File: config.mk
export PLATFORM = asap7
export DESIGN_NAME = bcd_op_sequencer
export DESIGN_NICKNAME = d
export VERILOG_FILES = /design/src/rtl/bcd_op_sequencer.sv
export SDC_FILE = /design/constraint.sdc
export NUM_CORES = 1
export LEC_CHECK = 0
export ABC_CLOCK_PERIOD_IN_PS = 670
export BUFFER_PORTS_ARGS = -buffer_cell BUFx2_ASAP7_75t_R
export CAP_MARGIN = 20
export CORE_ASPECT_RATIO = 2
export CORE_MARGIN = 1
export CORE_UTILIZATION = 55
export CORNER = TC
export CTS_CLUSTER_SIZE = 25
export DETAILED_ROUTE_END_ITERATION = 8
export GPL_TIMING_DRIVEN = 0
export PLACE_DENSITY_LB_ADDON = 0.25
export REMOVE_ABC_BUFFERS = 1
export SLEW_MARGIN = 20
export SYNTH_ARGS = -nofsm -noshare
export SYNTH_HDL_FRONTEND = slang
export SYNTH_SLANG_ARGS = --single-unit
File: constraint.sdc
# times in ps, capacitances in fF
create_clock -name clk -period 670 [get_ports clk]
set_input_delay 33.5 -clock clk [delete_from_list [all_inputs] [get_ports clk]]
set_output_delay 33.5 -clock clk [all_outputs]
set_load 5 [all_outputs]
File: src/rtl/bcd_op_sequencer.sv
// bcd_op_sequencer
//   Multi-cycle arithmetic controller for the calculator. One start pulse, sampled
//   while idle, computes add/sub/mul/div of two packed-BCD operands. All digit work
//   goes through a single shared BCD digit adder/subtractor, one digit per clock.
//
// Ports
//   clk, rst           clock, synchronous active-high reset
//   start, op          request pulse and operation (00 add, 01 sub, 10 mul, 11 div)
//   num1_bcd/num2_bcd  operands A/B, packed BCD, MSD in the top nibble
//   result_bcd         result magnitude; held until a new result is written
//   neg/ovf/err        sign (sub), overflow, divide-by-zero / illegal BCD
//   busy/done          handshake: busy from the cycle after start up to and
//                      including the one-cycle done pulse
//
// Build option
//   OPSEQ_BCD_CHECK_EN : when defined, operand nibbles > 9 abort in LOAD with
//                        err=1 and result 0 (same exit as divide by zero).
module bcd_op_sequencer #(
  parameter int DIGITS = 4
) (
  input  logic                  clk,
  input  logic                  rst,
  input  logic                  start,
  input  logic [1:0]            op,
  input  logic [4*DIGITS-1:0]   num1_bcd,
  input  logic [4*DIGITS-1:0]   num2_bcd,
  output logic [4*DIGITS-1:0]   result_bcd,
  output logic                  neg,
  output logic                  ovf,
  output logic                  err,
  output logic                  busy,
  output logic                  done
);

  localparam int W  = 4*DIGITS;
  localparam int W1 = W + 4;                  // one guard digit for the division remainder
  localparam int IW = $clog2(DIGITS+1) + 1;

  localparam logic [1:0] OP_ADD = 2'b00;
  localparam logic [1:0] OP_SUB = 2'b01;
  localparam logic [1:0] OP_MUL = 2'b10;
  localparam logic [1:0] OP_DIV = 2'b11;

  typedef enum logic [2:0] {IDLE, LOAD, DSTEP, SHIFT, CMP, FINISH} state_t;

  state_t          state_q, state_d;
  logic [1:0]      op_q;
  logic [W-1:0]    a_q, b_q, quo_q;
  logic [W1-1:0]   acc_q, addend_q;
  logic [IW-1:0]   di_q, bi_q, last_di;
  logic [3:0]      rep_q;
  logic            sub_q, cy_q, neg_q, ovf_q, err_q;

  // ---------------- shared BCD digit adder/subtractor ----------------
  logic [3:0] x_dig, y_raw, y_dig, s_dig;
  logic [4:0] sum5, adj;
  logic       cout;

  always_comb begin
    x_dig = acc_q[di_q*4 +: 4];
    y_raw = addend_q[di_q*4 +: 4];
    y_dig = sub_q ? (4'd9 - y_raw) : y_raw;   // nine's complement for subtraction
    sum5  = {1'b0, x_dig} + {1'b0, y_dig} + {4'b0, cy_q};
    adj   = sum5 - 5'd10;
    cout  = (sum5 > 5'd9);
    s_dig = cout ? adj[3:0] : sum5[3:0];
  end

  // Division passes run over the guard digit too; other passes cover DIGITS digits.
  assign last_di = (op_q == OP_DIV) ? IW'(DIGITS) : IW'(DIGITS-1);

  logic pass_end, b_zero, a_lt_b, rem_ge, cmp_go, bad_bcd, accept;

  assign pass_end = (di_q == last_di);
  assign b_zero   = (b_q == '0);
  assign a_lt_b   = (a_q < b_q);               // packed BCD orders like unsigned binary
  assign rem_ge   = (acc_q >= {4'b0, b_q});
  assign cmp_go   = (op_q == OP_MUL) ? (rep_q != 4'd0) : rem_ge;
  assign accept   = (state_q == IDLE) && start && !busy;

`ifdef OPSEQ_BCD_CHECK_EN
  function automatic logic has_bad(input logic [W-1:0] v);
    logic r;
    r = 1'b0;
    for (int k = 0; k < DIGITS; k++)
      if (v[k*4 +: 4] > 4'd9) r = 1'b1;
    return r;
  endfunction
  assign bad_bcd = has_bad(a_q) || has_bad(b_q);
`else
  assign bad_bcd = 1'b0;
`endif

  // ---------------- FSM ----------------
  always_ff @(posedge clk) begin
    if (rst) state_q <= IDLE;
    else     state_q <= state_d;
  end

  always_comb begin
    state_d = state_q;
    case (state_q)
      IDLE:   if (accept) state_d = LOAD;
      LOAD: begin
        if (bad_bcd || (op_q == OP_DIV && b_zero)) state_d = FINISH;
        else if (op_q == OP_ADD || op_q == OP_SUB)  state_d = DSTEP;
        else                                        state_d = SHIFT;
      end
      DSTEP:  if (pass_end) state_d = (op_q == OP_ADD || op_q == OP_SUB) ? FINISH : CMP;
      SHIFT:  state_d = CMP;
      CMP: begin
        if (cmp_go)              state_d = DSTEP;
        else if (bi_q == '0)     state_d = FINISH;
        else                     state_d = SHIFT;
      end
      FINISH: state_d = IDLE;
      default: state_d = IDLE;
    endcase
  end

  // ---------------- datapath and outputs ----------------
  always_ff @(posedge clk) begin
    if (rst) begin
      op_q <= '0; a_q <= '0; b_q <= '0; quo_q <= '0;
      acc_q <= '0; addend_q <= '0; di_q <= '0; bi_q <= '0; rep_q <= '0;
      sub_q <= 1'b0; cy_q <= 1'b0; neg_q <= 1'b0; ovf_q <= 1'b0; err_q <= 1'b0;
      result_bcd <= '0; neg <= 1'b0; ovf <= 1'b0; err <= 1'b0;
      busy <= 1'b0; done <= 1'b0;
    end else begin
      done <= 1'b0;
      if (done) busy <= 1'b0;

      case (state_q)
        IDLE: if (accept) begin
          op_q  <= op;
          a_q   <= num1_bcd;
          b_q   <= num2_bcd;
          neg_q <= 1'b0; ovf_q <= 1'b0; err_q <= 1'b0;
          neg   <= 1'b0; ovf   <= 1'b0; err   <= 1'b0;
          busy  <= 1'b1;
        end

        LOAD: begin
          bi_q  <= IW'(DIGITS-1);
          di_q  <= '0;
          quo_q <= '0;
          rep_q <= '0;
          if (bad_bcd) err_q <= 1'b1;
          case (op_q)
            OP_ADD: begin
              acc_q <= {4'b0, a_q}; addend_q <= {4'b0, b_q};
              sub_q <= 1'b0; cy_q <= 1'b0;
            end
            OP_SUB: begin
              // Always subtract the smaller magnitude; sign comes from the swap.
              if (a_lt_b) begin
                acc_q <= {4'b0, b_q}; addend_q <= {4'b0, a_q}; neg_q <= 1'b1;
              end else begin
                acc_q <= {4'b0, a_q}; addend_q <= {4'b0, b_q};
              end
              sub_q <= 1'b1; cy_q <= 1'b1;
            end
            OP_MUL: begin
              acc_q <= '0; addend_q <= {4'b0, a_q}; sub_q <= 1'b0;
            end
            default: begin
              if (b_zero) err_q <= 1'b1;
              acc_q <= '0; addend_q <= {4'b0, b_q}; sub_q <= 1'b1;
            end
          endcase
        end

        DSTEP: begin
          acc_q[di_q*4 +: 4] <= s_dig;
          cy_q <= cout;
          if (pass_end) begin
            di_q <= '0;
            // For sub passes the final carry only means "no borrow".
            if (cout && (op_q == OP_ADD || op_q == OP_MUL)) ovf_q <= 1'b1;
            if (op_q == OP_MUL) rep_q <= rep_q - 4'd1;
            if (op_q == OP_DIV) quo_q[3:0] <= quo_q[3:0] + 4'd1;
          end else begin
            di_q <= di_q + IW'(1);
          end
        end

        SHIFT: begin
          if (op_q == OP_MUL) begin
            if (acc_q[W-1 -: 4] != 4'd0) ovf_q <= 1'b1;
            acc_q <= {4'b0, acc_q[W-5:0], 4'b0};
            rep_q <= b_q[bi_q*4 +: 4];
          end else begin
            acc_q <= {acc_q[W1-5:0], a_q[bi_q*4 +: 4]};
            quo_q <= {quo_q[W-5:0], 4'b0};
          end
        end

        CMP: begin
          cy_q <= sub_q;                       // carry-in for the next pass
          di_q <= '0;
          if (!cmp_go && bi_q != '0) bi_q <= bi_q - IW'(1);
        end

        FINISH: begin
          if (err_q)                result_bcd <= '0;
          else if (op_q == OP_DIV)  result_bcd <= quo_q;
          else                      result_bcd <= acc_q[W-1:0];
          neg  <= neg_q && !err_q;
          ovf  <= ovf_q && !err_q;
          err  <= err_q;
          done <= 1'b1;
        end

        default: ;
      endcase
    end
  end

endmodule

## After elaboration in Yosys (flattened, before gate mapping)

Index checks and enable logic that the tools add are counted.

- Register bits after elaboration: 131
- Latch bits: 0
- Bits in writable memories: 0
- Memory bits (read-only): 0
- Input bits: 37
- Output and inout bits: 21
- Memories: 0

- $add $sub $neg: 9
- Multiply operators: 0
- Div/mod/pow operators: 0
- Magnitude comparators: 3
- Eq/ne operators: 23
- Shift operators: 6
- Mux-type cells: 56
- Bitwise operators: 0
- Reduce and logical (&&, ||, !) cells: 41

Operators by type and width:

| kind | count |
|---|---|
| 16-bit two-way mux | 5 |
| 16-bit case mux with 2 select lines | 2 |
| 20-bit case mux with 3 select lines | 1 |
| 20-bit by 7-bit variable part select with 4-bit output | 2 |
| 4-bit two-way mux | 9 |
| 6-bit negation with 34-bit output | 1 |
| 4-bit by 34-bit variable shift with 20-bit output, first input constant | 1 |
| 4-bit by 34-bit variable part select with 20-bit output | 1 |
| 16-bit by 7-bit variable part select with 4-bit output | 2 |
| 2-bit != test, second input constant | 13 |
| 12-bit case mux with 2 select lines | 1 |
| 4-bit case mux with 3 select lines | 2 |
| 20-bit bitwise mux | 1 |
| 20-bit by 16-bit >= comparator with 1-bit output | 1 |
| 20-bit two-way mux | 1 |
| 3-bit two-way mux | 6 |
| 1-bit two-way mux | 17 |
| 16-bit zero test | 1 |
| 16-bit < comparator | 1 |
| 4-bit case mux with 2 select lines | 2 |
| 4-bit AND reduction | 4 |
| 3-bit case mux with 5 select lines | 1 |
| 1-bit case mux with 2 select lines | 6 |
| 2-bit AND reduction | 6 |
| other kinds (27) | 51 |

## Longest topological paths before layout

Gate-level depths: netlist of the first run.

- Word-level depth: 10
- Gate-level depth with buffers: 17
- Gate-level depth less buffers: 13

## Least setup slack after synthesis of the first run

OpenSTA, ideal clock, no wires.

- Kind: flip-flop to flip-flop
- Start: reg di_q[1]
- End: reg acc_q[10]
- Arrival time: 634.4 ps
- Data required time: 663.8 ps
- Setup slack: 29.4 ps
- Stages on the path, launching flop included: 18
- Buffers on the path: 4
- Period minus slack after synthesis: 640.6 ps
- Cells stage by stage: DFFHQNx1 BUFx3 BUFx3 BUFx2 BUFx2 NOR2x1 AO21x1 AO21x1 AO32x1 FAx1 MAJx2 AOI21x1 FAx1 AO21x1 OA211x2 OR4x1 OA211x2 OA31x2

- Word-level cells in the longest chain between the ends: 10
- Elaborated cells between the ends (all ways): 14
- Those cells by class: add/sub (5); order compare (1); shift (4); mux (4)

RTL lines:

| element | line | text |
|---|---|---|
| from (decl) | 50 | `logic [IW-1:0] di_q, bi_q, last_di;` |
| from (signal assigned) | 183 | `di_q <= di_q + IW'(1);` |
| 20-bit by 7-bit variable part select with 4-bit output | 61 | `y_raw = addend_q[di_q*4 +: 4];` |
| 4-bit subtractor | 62 | `y_dig = sub_q ? (4'd9 - y_raw) : y_raw;` |
| 4-bit two-way mux | 62 |  |
| 4-bit by 4-bit adder with 5-bit output | 63 | `sum5 = {1'b0, x_dig} + {1'b0, y_dig} + {4'b0, cy_q};` |
| 5-bit by 1-bit adder with 5-bit output | 63 |  |
| 4-bit subtractor or 5-bit by 4-bit greater-than comparator with 1-bit output (tied branches) | 64, 65 |  |
| 4-bit two-way mux | 66 | `s_dig = cout ? adj[3:0] : sum5[3:0];` |
| 4-bit by 34-bit variable part select with 20-bit output | 174 | `acc_q[di_q*4 +: 4] <= s_dig;` |
| 20-bit bitwise mux (*) | 174 |  |
| 20-bit case mux with 3 select lines (*) | 133 | `case (state_q)` |
| to (signal assigned) | 151 | `acc_q <= {4'b0, a_q}; addend_q <= {4'b0, b_q};` |
| to (signal, indexed assignment) | 174 |  |
| to (signal assigned) | 190 | `acc_q <= {4'b0, acc_q[W-5:0], 4'b0};` |
| to (decl) | 49 | `logic [W1-1:0] acc_q, addend_q;` |

Mark *: on every way between the ends. The rest lies on a longest branch, timed or not.
A chain may end at the register's enable or synchronous reset.

## Worst setup path after layout of the first run

- Start: reg di_q[1]
- End: reg acc_q[6]

The elaborated chain is that of the path after synthesis.

==> key figures, run 1 <==
Outcome
  • Status: finished, final reports clean

Clock tree
  • Clock Tree Buf Depth: 2
  • Total CTS buffers: 17
  • H-tree depth: 4
  • CTS clk-pin slew, worst paths: 13 ps
  • Clock sink total: 127
  • Hold_buf cts: 0
  • CTS tree: built
  • Root buffer cell: BUFx8
  • Worst-skew pair later-pin latency: 82 ps

Logic synthesis
  • Synth Flop Type: DFFHQNx1
  • Most frequent cell after synthesis: DFFHQNx1
  • Most instantiated cells after synthesis: DFFHQNx1 (127), AO21x1 (121), INVx1 (106)
  • Post-synth cell types: 45
  • Async SR Flop Fraction: 0%
  • Area contributors post-synth: DFFHQNx1 (29%), OA211x2 (9.6%), AO21x1 (8.4%)
  • Synth Instances: 1048
  • Synthesis-stage register bit count: 127
  • Share of the synthesized area in the top cell type: 29.3%
  • Synth Warn #: 1
  • Area leader, netlist: DFFHQNx1
  • Register area share after synthesis: 29.3%
  • Syn Area/Cell: 0.121 sq um
  • Post-Syn Area: 126 sq um

Layout
  • Layout area overhead: 8.86%
  • FILL cells: roughly 1200
  • Ant. Diodes: 0
  • Post-layout util: 60.6%
  • Design area: approximately 140 sq um
  • Ratio of cells with drive above 1 in the final layout: 35.4%
  • Nets: 1085

Worst setup path
  • CP Data Arrival Time: a little over 700 ps
  • Reg2Reg Launch Point: di_q[1]
  • Critical path fanouts, max: 38
  • Critical path class: reg -> reg
  • R2R cell count: 13
  • CP Capture Type: flop
  • Required time of the critical path: 741 ps
  • CP startpoint kind: flop
  • Worst Setup SP: di_q[1]

Routing
  • Initial drt markers: 362
  • DR vias: 10200
  • Final wirelength: about 3300 um
  • DRC viols: 0
  • Routed Antenna Nets: 0
  • Drt wl/cell: roughly 2.7 um
  • DRT Pass-1 Iters: 4
  • Vias per Instance: 8.43

Timing
  • Final hold vios: 0
  • Worst slew pin tran: between 200 and 250 ps
  • Period utilization: 95.2%
  • RSZ-0062 raised after global routing: no
  • Slew Viols, Final: 0
  • Fin Setup TNS: 0 ps
  • Setup violations, final: 0
  • Clock Skews: about 8.9 ps
  • Min cycle time layout: 638 ps
  • Final worst-path setup slack: between 30 and 40 ps
  • Headroom to the max-slew limit: 24.2%
  • F_max: 1.57 GHz

Placed design
  • Port Buf Inserts: 57
  • Post-DP HPWL: around 2400 um
  • Placed inst area: approximately 130 sq um
  • Final Wtd Congestion: 0.628
  • Place WS: -13.9 ps

Pwr
  • Psw: 479 uW
  • Combinational power share: 43.8%
  • VDD IR max: 6.00 mV
  • Int Power: 807 uW
  • Final total power: about 1.3 mW
  • Seq pwr share: 29.7%
  • Net Sw Frac: a little under two fifths
  • Leakage: 128 nW
  • Power per cell area: 9350 nW/um^2
  • Clock power share: 26.6%

GRT
  • M2 Usage GRT: 28.6%
  • First-pass GRT wire length: 4930 um
  • Tot GR Track Use: 13.2%
  • GR Overflow Total: 0
  • M3 Resource Use GR: around 28%
  • Number of global-route vias before repair: 8882
  • M4 GRT Util: 3.08%
  • Busiest layer in global routing: M2
  • Pin count of the biggest net entering global routing: 53

Floorplan
  • Die area: 298 sq um
  • IO Pins: just under 60
  • Initial Util: 55.7%
  • Row cnt: slightly below 80
  • Chip height: 23.4 um
  • CORE AREA: 227 sq um
  • Die Wd: 12.7 um

Min path
  • Min-delay src: num2_bcd[7]
  • HP Class: in -> reg
  • Hold Crit Depth: 3

Run
  • Max Cap Viol: 0
-- placed cells by master (no fill, tap or decap), types with 17 or more instances in the layout --
cell type	n
DFFHQNx1	124
AO21x1	120
INVx1	105
OA211x2	104
NOR2x1	64
NAND2x1	60
BUFx2	59
OA21x2	48
OR3x1	44
OR2x2	41
AND3x1	31
AND2x2	28
OAI21x1	22
AND4x1	18
AO32x1	18
BUFx16f	17
-- what timing repair did --
action	4_1_cts	5_1_grt
pin swaps	1	1
setup endpoints to repair	5	9
resized for setup	0	1
endpoints found under the hold margin	0	0
setup buffers	1	1
-- flip-flops by register name, summed over array words and instances, names as in the netlist --
| name | flops |
|---|---|
| acc_q | 20 |
| a_q | 16 |
| addend_q | 16 |
| b_q | 16 |
| quo_q | 16 |
| result_bcd | 16 |
| bi_q | 4 |
| di_q | 4 |
| rep_q | 4 |
| state_q | 3 |
| op_q | 2 |
| busy | 1 |
| cy_q | 1 |
| done | 1 |
| err | 1 |
| err_q | 1 |
| neg | 1 |
| neg_q | 1 |
| ovf | 1 |
| ovf_q | 1 |
| sub_q | 1 |
-- stage by stage --
| stage | std cells | hold slack, ps |
|---|---|---|
| floorplan | 959 | 28.2 |
| global placement | 1174 | 62.0 |
| detailed placement | 1180 | 62.0 |
| CTS | 1213 | 2.48 |
| global route | 1216 | 3.37 |
| finish | 1216 | 6.67 |
-- path summary, 6_finish.rpt --
kind,to,slack (ps)
worst min-delay path,b_q[7],7
worst max-delay path,acc_q[6],32
worst max register to register,acc_q[6],32
worst min register to register,ovf_q,63
-- power groups by stage --
stage / Combinational, mW / Clock (mW) / Sequential, mW
3_3_place_gp: 0.539 / 0 / 0.384
4_1_cts: 0.550 / 0.343 / 0.379
3_5_place_dp: 0.545 / 0 / 0.385
5_1_grt: 0.580 / 0.350 / 0.384
6_report: 0.563 / 0.341 / 0.381
2_1_floorplan: 0.465 / 0 / 0.367
-- critical path, stage by stage (launching register included) --
cell,delay [ps]
DFFHQNx2,121
NOR2x1,33
AO21x1,31
AO21x1,24
AO32x1,38
FAx1,41
MAJx2,36
AOI21x1,13
FAx1,79
AO21x1,34
OA211x2,38
OR4x1,55
OA211x2,40
OA31x2,26
-- cell type report --
class,count,area (sq um),share of cell area [%]
multi-input cells,725,77.7,56.5
flip-flops and latches,127,37.1,27.0
clock buffers,28,7.35,5.34
repair buffers,67,5.67,4.12
inverters,107,4.75,3.46
well taps,158,4.61,3.35
clock inverters,4,0.350,0.254
-- per-layer routing --
layer  vias to the layer above  wire length, um
M1                        3730                -
M2                        5580             1080
M3                         841             1750
M4                          94              360
M5                           0              120
M6                           0                0
M7                           -                0
-- kinds of logic (layout without fill, tap and decap cells) --
kind of cell / Yosys count / in the layout / synth area share (%)
AOI/OAI and AO/OA: 388 / 388 / 35.4
xor gates and xnor gates: 17 / 17 / 2.16
and+or+nand+nor: 310 / 310 / 22.7
DFF: 127 / 127 / 29.3
adders and majority gates: 10 / 10 / 1.21
buffers and inverters: 196 / 206 / 9.17
Power figures use the tool's default switching activity.
==> inputs of run 2 (changes only) <==
--- a/config.mk
+++ b/config.mk
@@ -10,11 +10,12 @@
 export CAP_MARGIN = 20
 export CORE_ASPECT_RATIO = 2
 export CORE_MARGIN = 1
-export CORE_UTILIZATION = 55
+export CORE_UTILIZATION = 62
 export CORNER = TC
 export CTS_CLUSTER_SIZE = 25
 export DETAILED_ROUTE_END_ITERATION = 8
 export GPL_TIMING_DRIVEN = 0
+export MAX_ROUTING_LAYER = M5
 export PLACE_DENSITY_LB_ADDON = 0.25
 export REMOVE_ABC_BUFFERS = 1
 export SLEW_MARGIN = 20
==> key figures, run 2 (synthesized netlist as in run 1, its figures left out) <==
Run
  • Max Cap Viol: 0 (unchanged)

Layout
  • Most common cell after layout, fill and taps aside: DFFHQNx1
  • Max FFs per register: 20 (unchanged)
  • Layout area overhead: 9.59%
  • Nets: 1120 (+3.2%)
  • Post-layout util: 69.0% (+8.4 points)
  • Most frequent cells in the layout: DFFHQNx1 (124), AO21x1 (120), INVx1 (105), OA211x2 (104), BUFx2 (93)
  • Largest register by flop count: acc_q
  • Ratio of cells with drive above 1 in the final layout: 37.5% (+2.1 points)
  • Ant. Diodes: 0 (unchanged)
  • Final std cells w/o fill: 1241 (+2.1%)
  • FILL cells: 1082 (-11%)

Pwr
  • Leakage: 128 nW (about the same)
  • Final total power: 1.23 mW (-4.6%)
  • VDD IR max: 3.49 mV (-42%)
  • Power per cell area: 8860 nW/um^2 (-5.2%)

Clock tree
  • H-tree depth: 4 (unchanged)
  • Clock Tree Buf Depth: 2 (unchanged)
  • CTS clk-pin slew, worst paths: 14 ps (about the same)
  • Worst-skew pair later-pin latency: 87 ps (+5 ps)
  • Root buffer cell: BUFx4
  • CTS tree: built
  • Total CTS buffers: 17 (unchanged)
  • Clock sink total: 127 (unchanged)

Worst setup path
  • CP most frequent cell: OA211x2
  • Largest delay contributor family on the critical path: compound AO/OA/AOI/OAI gates
  • Critical path fanouts, max: 16 (-58%)
  • CP startpoint kind: flop
  • CP Capture Type: flop
  • Critical path buffer and inverter count: 1 (+1)
  • Required time of the critical path: 750 ps (+9 ps)
  • CP Data Arrival Time: 726 ps (+18 ps)
  • Slowest-stage cell, CP: DFFHQNx2
  • CP cell instances: INVx1 -> OA211x2 -> AO21x1 -> AO32x1 -> FAx1 -> MAJx2 -> AOI21x1 -> FAx1 -> AO21x1 -> OA211x2 -> OR4x1 -> OA211x2 -> OA31x2
  • Max incr delay on CP: 87 ps (-34 ps)
  • Critical path class: reg -> reg

Routing
  • Vias per Instance: 8.25 (-2.1%)
  • Drt wl/cell: 2.64 um (-3.2%)
  • Initial drt markers: 249 (-31%)
  • Routed Antenna Nets: 0 (unchanged)
  • Final wirelength: 3270 um (-1.2%)
  • DRT Pass-1 Iters: 4 (unchanged)
  • DRC viols: 0 (unchanged)
  • DR vias: 10200 (-0.059%)

GRT
  • First-pass GRT wire length: 4890 um (-0.91%)
  • Number of global-route vias before repair: 9213 (+3.7%)
  • Tot GR Track Use: 19.2% (+5.9 points)
  • GR Overflow Total: 0 (unchanged)
  • Pin count of the biggest net entering global routing: 39 (-26%)

Floorplan
  • CORE AREA: 201 sq um (-12%)
  • IO Pins: 58 (unchanged)
  • Chip height: 22.2 um (-5.3%)
  • Die Wd: 12.1 um (-4.9%)
  • Row cnt: 74 (-6.3%)
  • Die area: 268 sq um (-10%)
  • Initial Util: 63.0% (+7.3 points)

Min path
  • HP Class: in -> reg

Placed design
  • Post-DP HPWL: 2470 um (+4.6%)
  • Final Wtd Congestion: 0.715 (+14%)
  • Placed Cells: 1171 (-0.76%)
  • Port Buf Inserts: 57 (unchanged)

Outcome
  • Status: finished, final reports clean

Timing
  • RSZ-0062 raised after global routing: no
  • Min cycle time layout: 646 ps (+8.56 ps)
  • F_max: 1.55 GHz (-1.3%)
  • Headroom to the max-slew limit: 20.7% (-3.4 points)
  • Worst slew pin tran: 254 ps (+11.0 ps)
  • Period utilization: 96.5% (+1.3 points)
  • Slew Viols, Final: 0 (unchanged)
  • Setup violations, final: 0 (unchanged)
  • Final hold vios: 0 (unchanged)
  • Clock Skews: 5.60 ps (-3.33 ps)
run 2: cell count changes in the layout (fill, tap and decap cells not counted), sizes merged:
cell | before | now
BUF | 95 | 130
run 2: report_power, final:
group	switching, mW	leakage (nW)	internal [mW]
registers	0.0769	28.4	0.302
clock network	0.0970	9.12	0.184
logic	0.292	90.3	0.275
total	0.465	128	0.761
run 2: worst paths after layout:
| check | start | end | slack (ps) | cells past startpoint |
|---|---|---|---|---|
| setup reg to reg | di_q[0] | acc_q[10] | 24 | 13 |
| setup / recovery | di_q[0] | acc_q[10] | 24 | 13 |
| hold reg to reg | ovf_q | ovf_q | 62 | 1 |
| hold / removal | start | op_q[0] | 12 | 3 |
run 2: metrics by stage:
stage	hold WS, ps	TNS, ps	worst slack [ps]	instance area, sq um
4_1_cts	0.221	0	3.11	137
6_report	11.7	0	23.6	138
3_3_place_gp	61.1	-392	-61.8	128
2_1_floorplan	28.2	0	11.8	119
5_1_grt	8.95	0	19.9	138
3_5_place_dp	61.7	-90.7	-22.5	129
run 2: what timing repair did:
item,CTS,global route
gates resized for setup,0,1
setup buffers,1,1
endpoints found under the setup margin,5,7
hold buffers,24,10
pin swaps,1,1
hold endpoints to repair,24,10
run 2: final cells by class:
type                            count  area, sq um  area share [%]
Clock buffer                       28         5.88            4.24
Clock inverter                      4        0.292           0.211
Inverter                          107         4.75            3.43
Multi-Input combinational cell    725         77.7            56.1
Sequential cell                   127         37.1            26.8
Tap cell                          148         4.32            3.12
Timing Repair Buffer              102         8.41            6.08
run 2: worst reg2reg max path: stages (launching register included):
cell and delay (ps):
DFFHQNx2 87, INVx1 54, OA211x2 60, AO21x1 22
AO32x1 37, FAx1 42, MAJx2 37, AOI21x1 14
FAx1 81, AO21x1 36, OA211x2 39, OR4x1 58
OA211x2 46, OA31x2 27
run 2: per-layer routing:
| layer | track usage [%] | vias up | wire length (um) |
|---|---|---|---|
| M1 | - | 3800 | - |
| M2 | 24.7 | 5609 | 921 |
| M3 | 36.2 | 711 | 1900 |
| M4 | 2.82 | 119 | 265 |
| M5 | 6.71 | 0 | 190 |
| M6 | - | 0 | 0 |
| M7 | - | - | 0 |
==> inputs of run 3 (changes only) <==
--- a/config.mk
+++ b/config.mk
@@ -5,19 +5,18 @@
 export SDC_FILE = /design/constraint.sdc
 export NUM_CORES = 1
 export LEC_CHECK = 0
-export ABC_CLOCK_PERIOD_IN_PS = 670
+export ABC_CLOCK_PERIOD_IN_PS = 639
 export BUFFER_PORTS_ARGS = -buffer_cell BUFx2_ASAP7_75t_R
 export CAP_MARGIN = 20
 export CORE_ASPECT_RATIO = 2
 export CORE_MARGIN = 1
-export CORE_UTILIZATION = 62
+export CORE_UTILIZATION = 30
 export CORNER = TC
 export CTS_CLUSTER_SIZE = 25
 export DETAILED_ROUTE_END_ITERATION = 8
 export GPL_TIMING_DRIVEN = 0
 export MAX_ROUTING_LAYER = M5
 export PLACE_DENSITY_LB_ADDON = 0.25
-export REMOVE_ABC_BUFFERS = 1
 export SLEW_MARGIN = 20
 export SYNTH_ARGS = -nofsm -noshare
 export SYNTH_HDL_FRONTEND = slang
==> constraint.sdc (replaced) <==
# times in ps, capacitances in fF
create_clock -name clk -period 639 [get_ports clk]
set_input_delay 31.95 -clock clk [delete_from_list [all_inputs] [get_ports clk]]
set_output_delay 31.95 -clock clk [all_outputs]
set_load 5 [all_outputs]
==> key figures, run 3 (synthesized netlist as in run 1, its figures left out) <==
Layout
  • Nets: 1168 (+4.3%)
  • Most frequent cells in the layout: BUFx2 (137), DFFHQNx1 (127), AO21x1 (121), INVx1 (106), OA211x2 (104)
  • Max FFs per register: 20 (unchanged)
  • Final std cells w/o fill: 1355 (+9.2%)
  • Ratio of cells with drive above 1 in the final layout: 39.8% (+2.3 points)
  • Most common cell after layout, fill and taps aside: BUFx2
  • FILL cells: 2044 (+89%)
  • Layout area overhead: 15.5%
  • Largest register by flop count: acc_q
  • Ant. Diodes: 0 (unchanged)

GRT
  • GR Overflow Total: 0 (unchanged)
  • Tot GR Track Use: 13.4% (-5.8 points)
  • Pin count of the biggest net entering global routing: 20 (-49%)
  • Number of global-route vias before repair: 9569 (+3.9%)
  • First-pass GRT wire length: 6090 um (+25%)

Timing
  • WHS: 3.34 ps (-8.40 ps)
  • F_max: 1.64 GHz (+5.7%)
  • Final hold vios: 0 (unchanged)
  • Slew Viols, Final: 0 (unchanged)
  • Worst slew pin tran: 120 ps (-134 ps)
  • Period utilization: 95.7% (-0.77 points)
  • RSZ-0062 raised after global routing: no
  • Setup violations, final: 0 (unchanged)
  • Headroom to the max-slew limit: 62.6% (+42 points)
  • Clock Skews: 7.55 ps (+1.95 ps)
  • Fin Setup TNS: 0 ps (unchanged)
  • Min cycle time layout: 612 ps (-34.8 ps)

Min path
  • HP Class: in -> reg
  • Hold Crit Depth: 4 (+1)

Routing
  • DR vias: 10400 (+1.6%)
  • DRC viols: 0 (unchanged)
  • DRT Pass-1 Iters: 4 (unchanged)
  • Final wirelength: 4360 um (+33%)
  • Initial drt markers: 312 (+25%)
  • Vias per Instance: 7.68 (-6.9%)
  • Drt wl/cell: 3.22 um (+22%)
  • Routed Antenna Nets: 0 (unchanged)

Placed design
  • Post-DP HPWL: 3550 um (+44%)
  • Placed Cells: 1318 (+13%)
  • Final Wtd Congestion: 0.682 (-4.7%)
  • Port Buf Inserts: 56 (-1.8%)

Clock tree
  • CTS clk-pin slew, worst paths: 14 ps (about the same)
  • Worst-skew pair later-pin latency: 81 ps (-6 ps)
  • Total CTS buffers: 17 (unchanged)
  • CTS tree: built
  • Clock sink total: 127 (unchanged)
  • Clock Tree Buf Depth: 2 (unchanged)
  • H-tree depth: 4 (unchanged)
  • Root buffer cell: BUFx8

Worst setup path
  • Critical path fanouts, max: 28 (+12)
  • CP Data Arrival Time: 683 ps (-43 ps)
  • CP Capture Type: flop
  • Worst Setup SP: di_q[1]
  • R2R cell count: 16 (+3)
  • Required time of the critical path: 711 ps (-39 ps)
  • Reg2Reg Launch Point: di_q[1]
  • Crit path to: acc_q[10]
  • R2R Path End: acc_q[10]
  • R2r setup slk: 27 ps (+4 ps)
  • CP startpoint kind: flop
  • Critical path class: reg -> reg

Floorplan
  • Die area: 512 sq um (+91%)
  • CORE AREA: 418 sq um (+110%)
  • Row cnt: 107 (+45%)
  • Initial Util: 30.2% (-33 points)
  • IO Pins: 58 (unchanged)
  • Die Wd: 16.5 um (+37%)
  • Chip height: 31.0 um (+40%)

Pwr
  • Psw: 566 uW (+21%)
  • Combinational power share: 48.1% (+1.9 points)
  • Seq pwr share: 25.8% (-5.1 points)
  • Clock power share: 26.0% (+3.1 points)
  • Net Sw Frac: 40.2% (+2.2 points)
  • VDD IR max: 2.70 mV (-23%)
  • Power per cell area: 9650 nW/um^2 (+8.8%)
  • Int Power: 842 uW (+11%)
  • Leakage: 136 nW (+6.7%)

Run
  • Max Cap Viol: 0 (unchanged)

Outcome
  • Status: finished, final reports clean

Logic synthesis
  • Post-Syn Nets: 1088
## run 3: power by group through the flow
| stage | clock [mW] | combinational [mW] | sequential [mW] |
|---|---|---|---|
| 3_3_place_gp | 0 | 0.659 | 0.371 |
| 3_5_place_dp | 0 | 0.661 | 0.371 |
| 4_1_cts | 0.368 | 0.667 | 0.364 |
| 5_1_grt | 0.376 | 0.698 | 0.366 |
| 6_report | 0.366 | 0.678 | 0.364 |
| 2_1_floorplan | 0 | 0.542 | 0.359 |
## run 3: critical path: stages, from the launching register on
cell	delay [ps]
DFFHQNx1	56
BUFx4f	43
BUFx3	39
NOR2x1	15
AO21x1	23
AO21x1	20
AO32x1	39
FAx1	34
MAJx2	33
AOI21x1	13
FAx1	64
BUFx3	30
AO21x1	26
OA211x2	38
OR4x2	58
OA211x2	38
OA31x2	26
## run 3: worst min path at each step
| stage | start | end | slack [ps] |
|---|---|---|---|
| global placement | ovf_q | ovf_q | 61 |
| global route | num1_bcd[10] | a_q[10] | 1 |
| finish | rst | addend_q[2] | 3 |
| detailed placement | ovf_q | ovf_q | 62 |
| floorplan | ovf_q | ovf_q | 59 |
| CTS | num2_bcd[13] | b_q[13] | 0.3 |
## run 3: per-stage QoR
| stage | util [%] | instance area, sq um | worst slack [ps] | total power, mW |
|---|---|---|---|---|
| final | 34.9 | 146 | 27.4 | 1.41 |
| after global routing | 34.9 | 146 | 5.19 | 1.44 |
| after CTS | 34.9 | 146 | 3.43 | 1.40 |
| after detailed placement | 32.7 | 137 | -68.9 | 1.03 |
| after global placement | 32.7 | 137 | -62.9 | 1.03 |
| after floorplan | - | 126 | 5.07 | 0.901 |
## run 3: repair_timing
| item | CTS | global route |
|---|---|---|
| hold buffers | 2 | 0 |
| endpoints found under the setup margin | 15 | 10 |
| hold endpoints to repair | 6 | 0 |
| setup buffers | 3 | 2 |
| pin swaps | 2 | 3 |
| gates resized for setup | 3 | 0 |
## run 3: final cells by class
type | count | area, sq um | area share [%]
Buffer | 87 | 6.75 | 4.63
Clock buffer | 19 | 6.18 | 4.24
Clock inverter | 13 | 2.60 | 1.78
Inverter | 107 | 4.72 | 3.24
Multi-Input combinational cell | 725 | 77.7 | 53.3
Sequential cell | 127 | 37.0 | 25.4
Tap cell | 214 | 6.24 | 4.28
Timing Repair Buffer | 63 | 4.67 | 3.20
## run 3: layer usage
metal	up-vias	track usage [%]	wire, um
M1	3896	-	-
M2	5817	16.5	1260
M3	569	25.4	2570
M4	124	1.43	203
M5	0	5.57	327
M6	0	-	0
M7	-	-	0
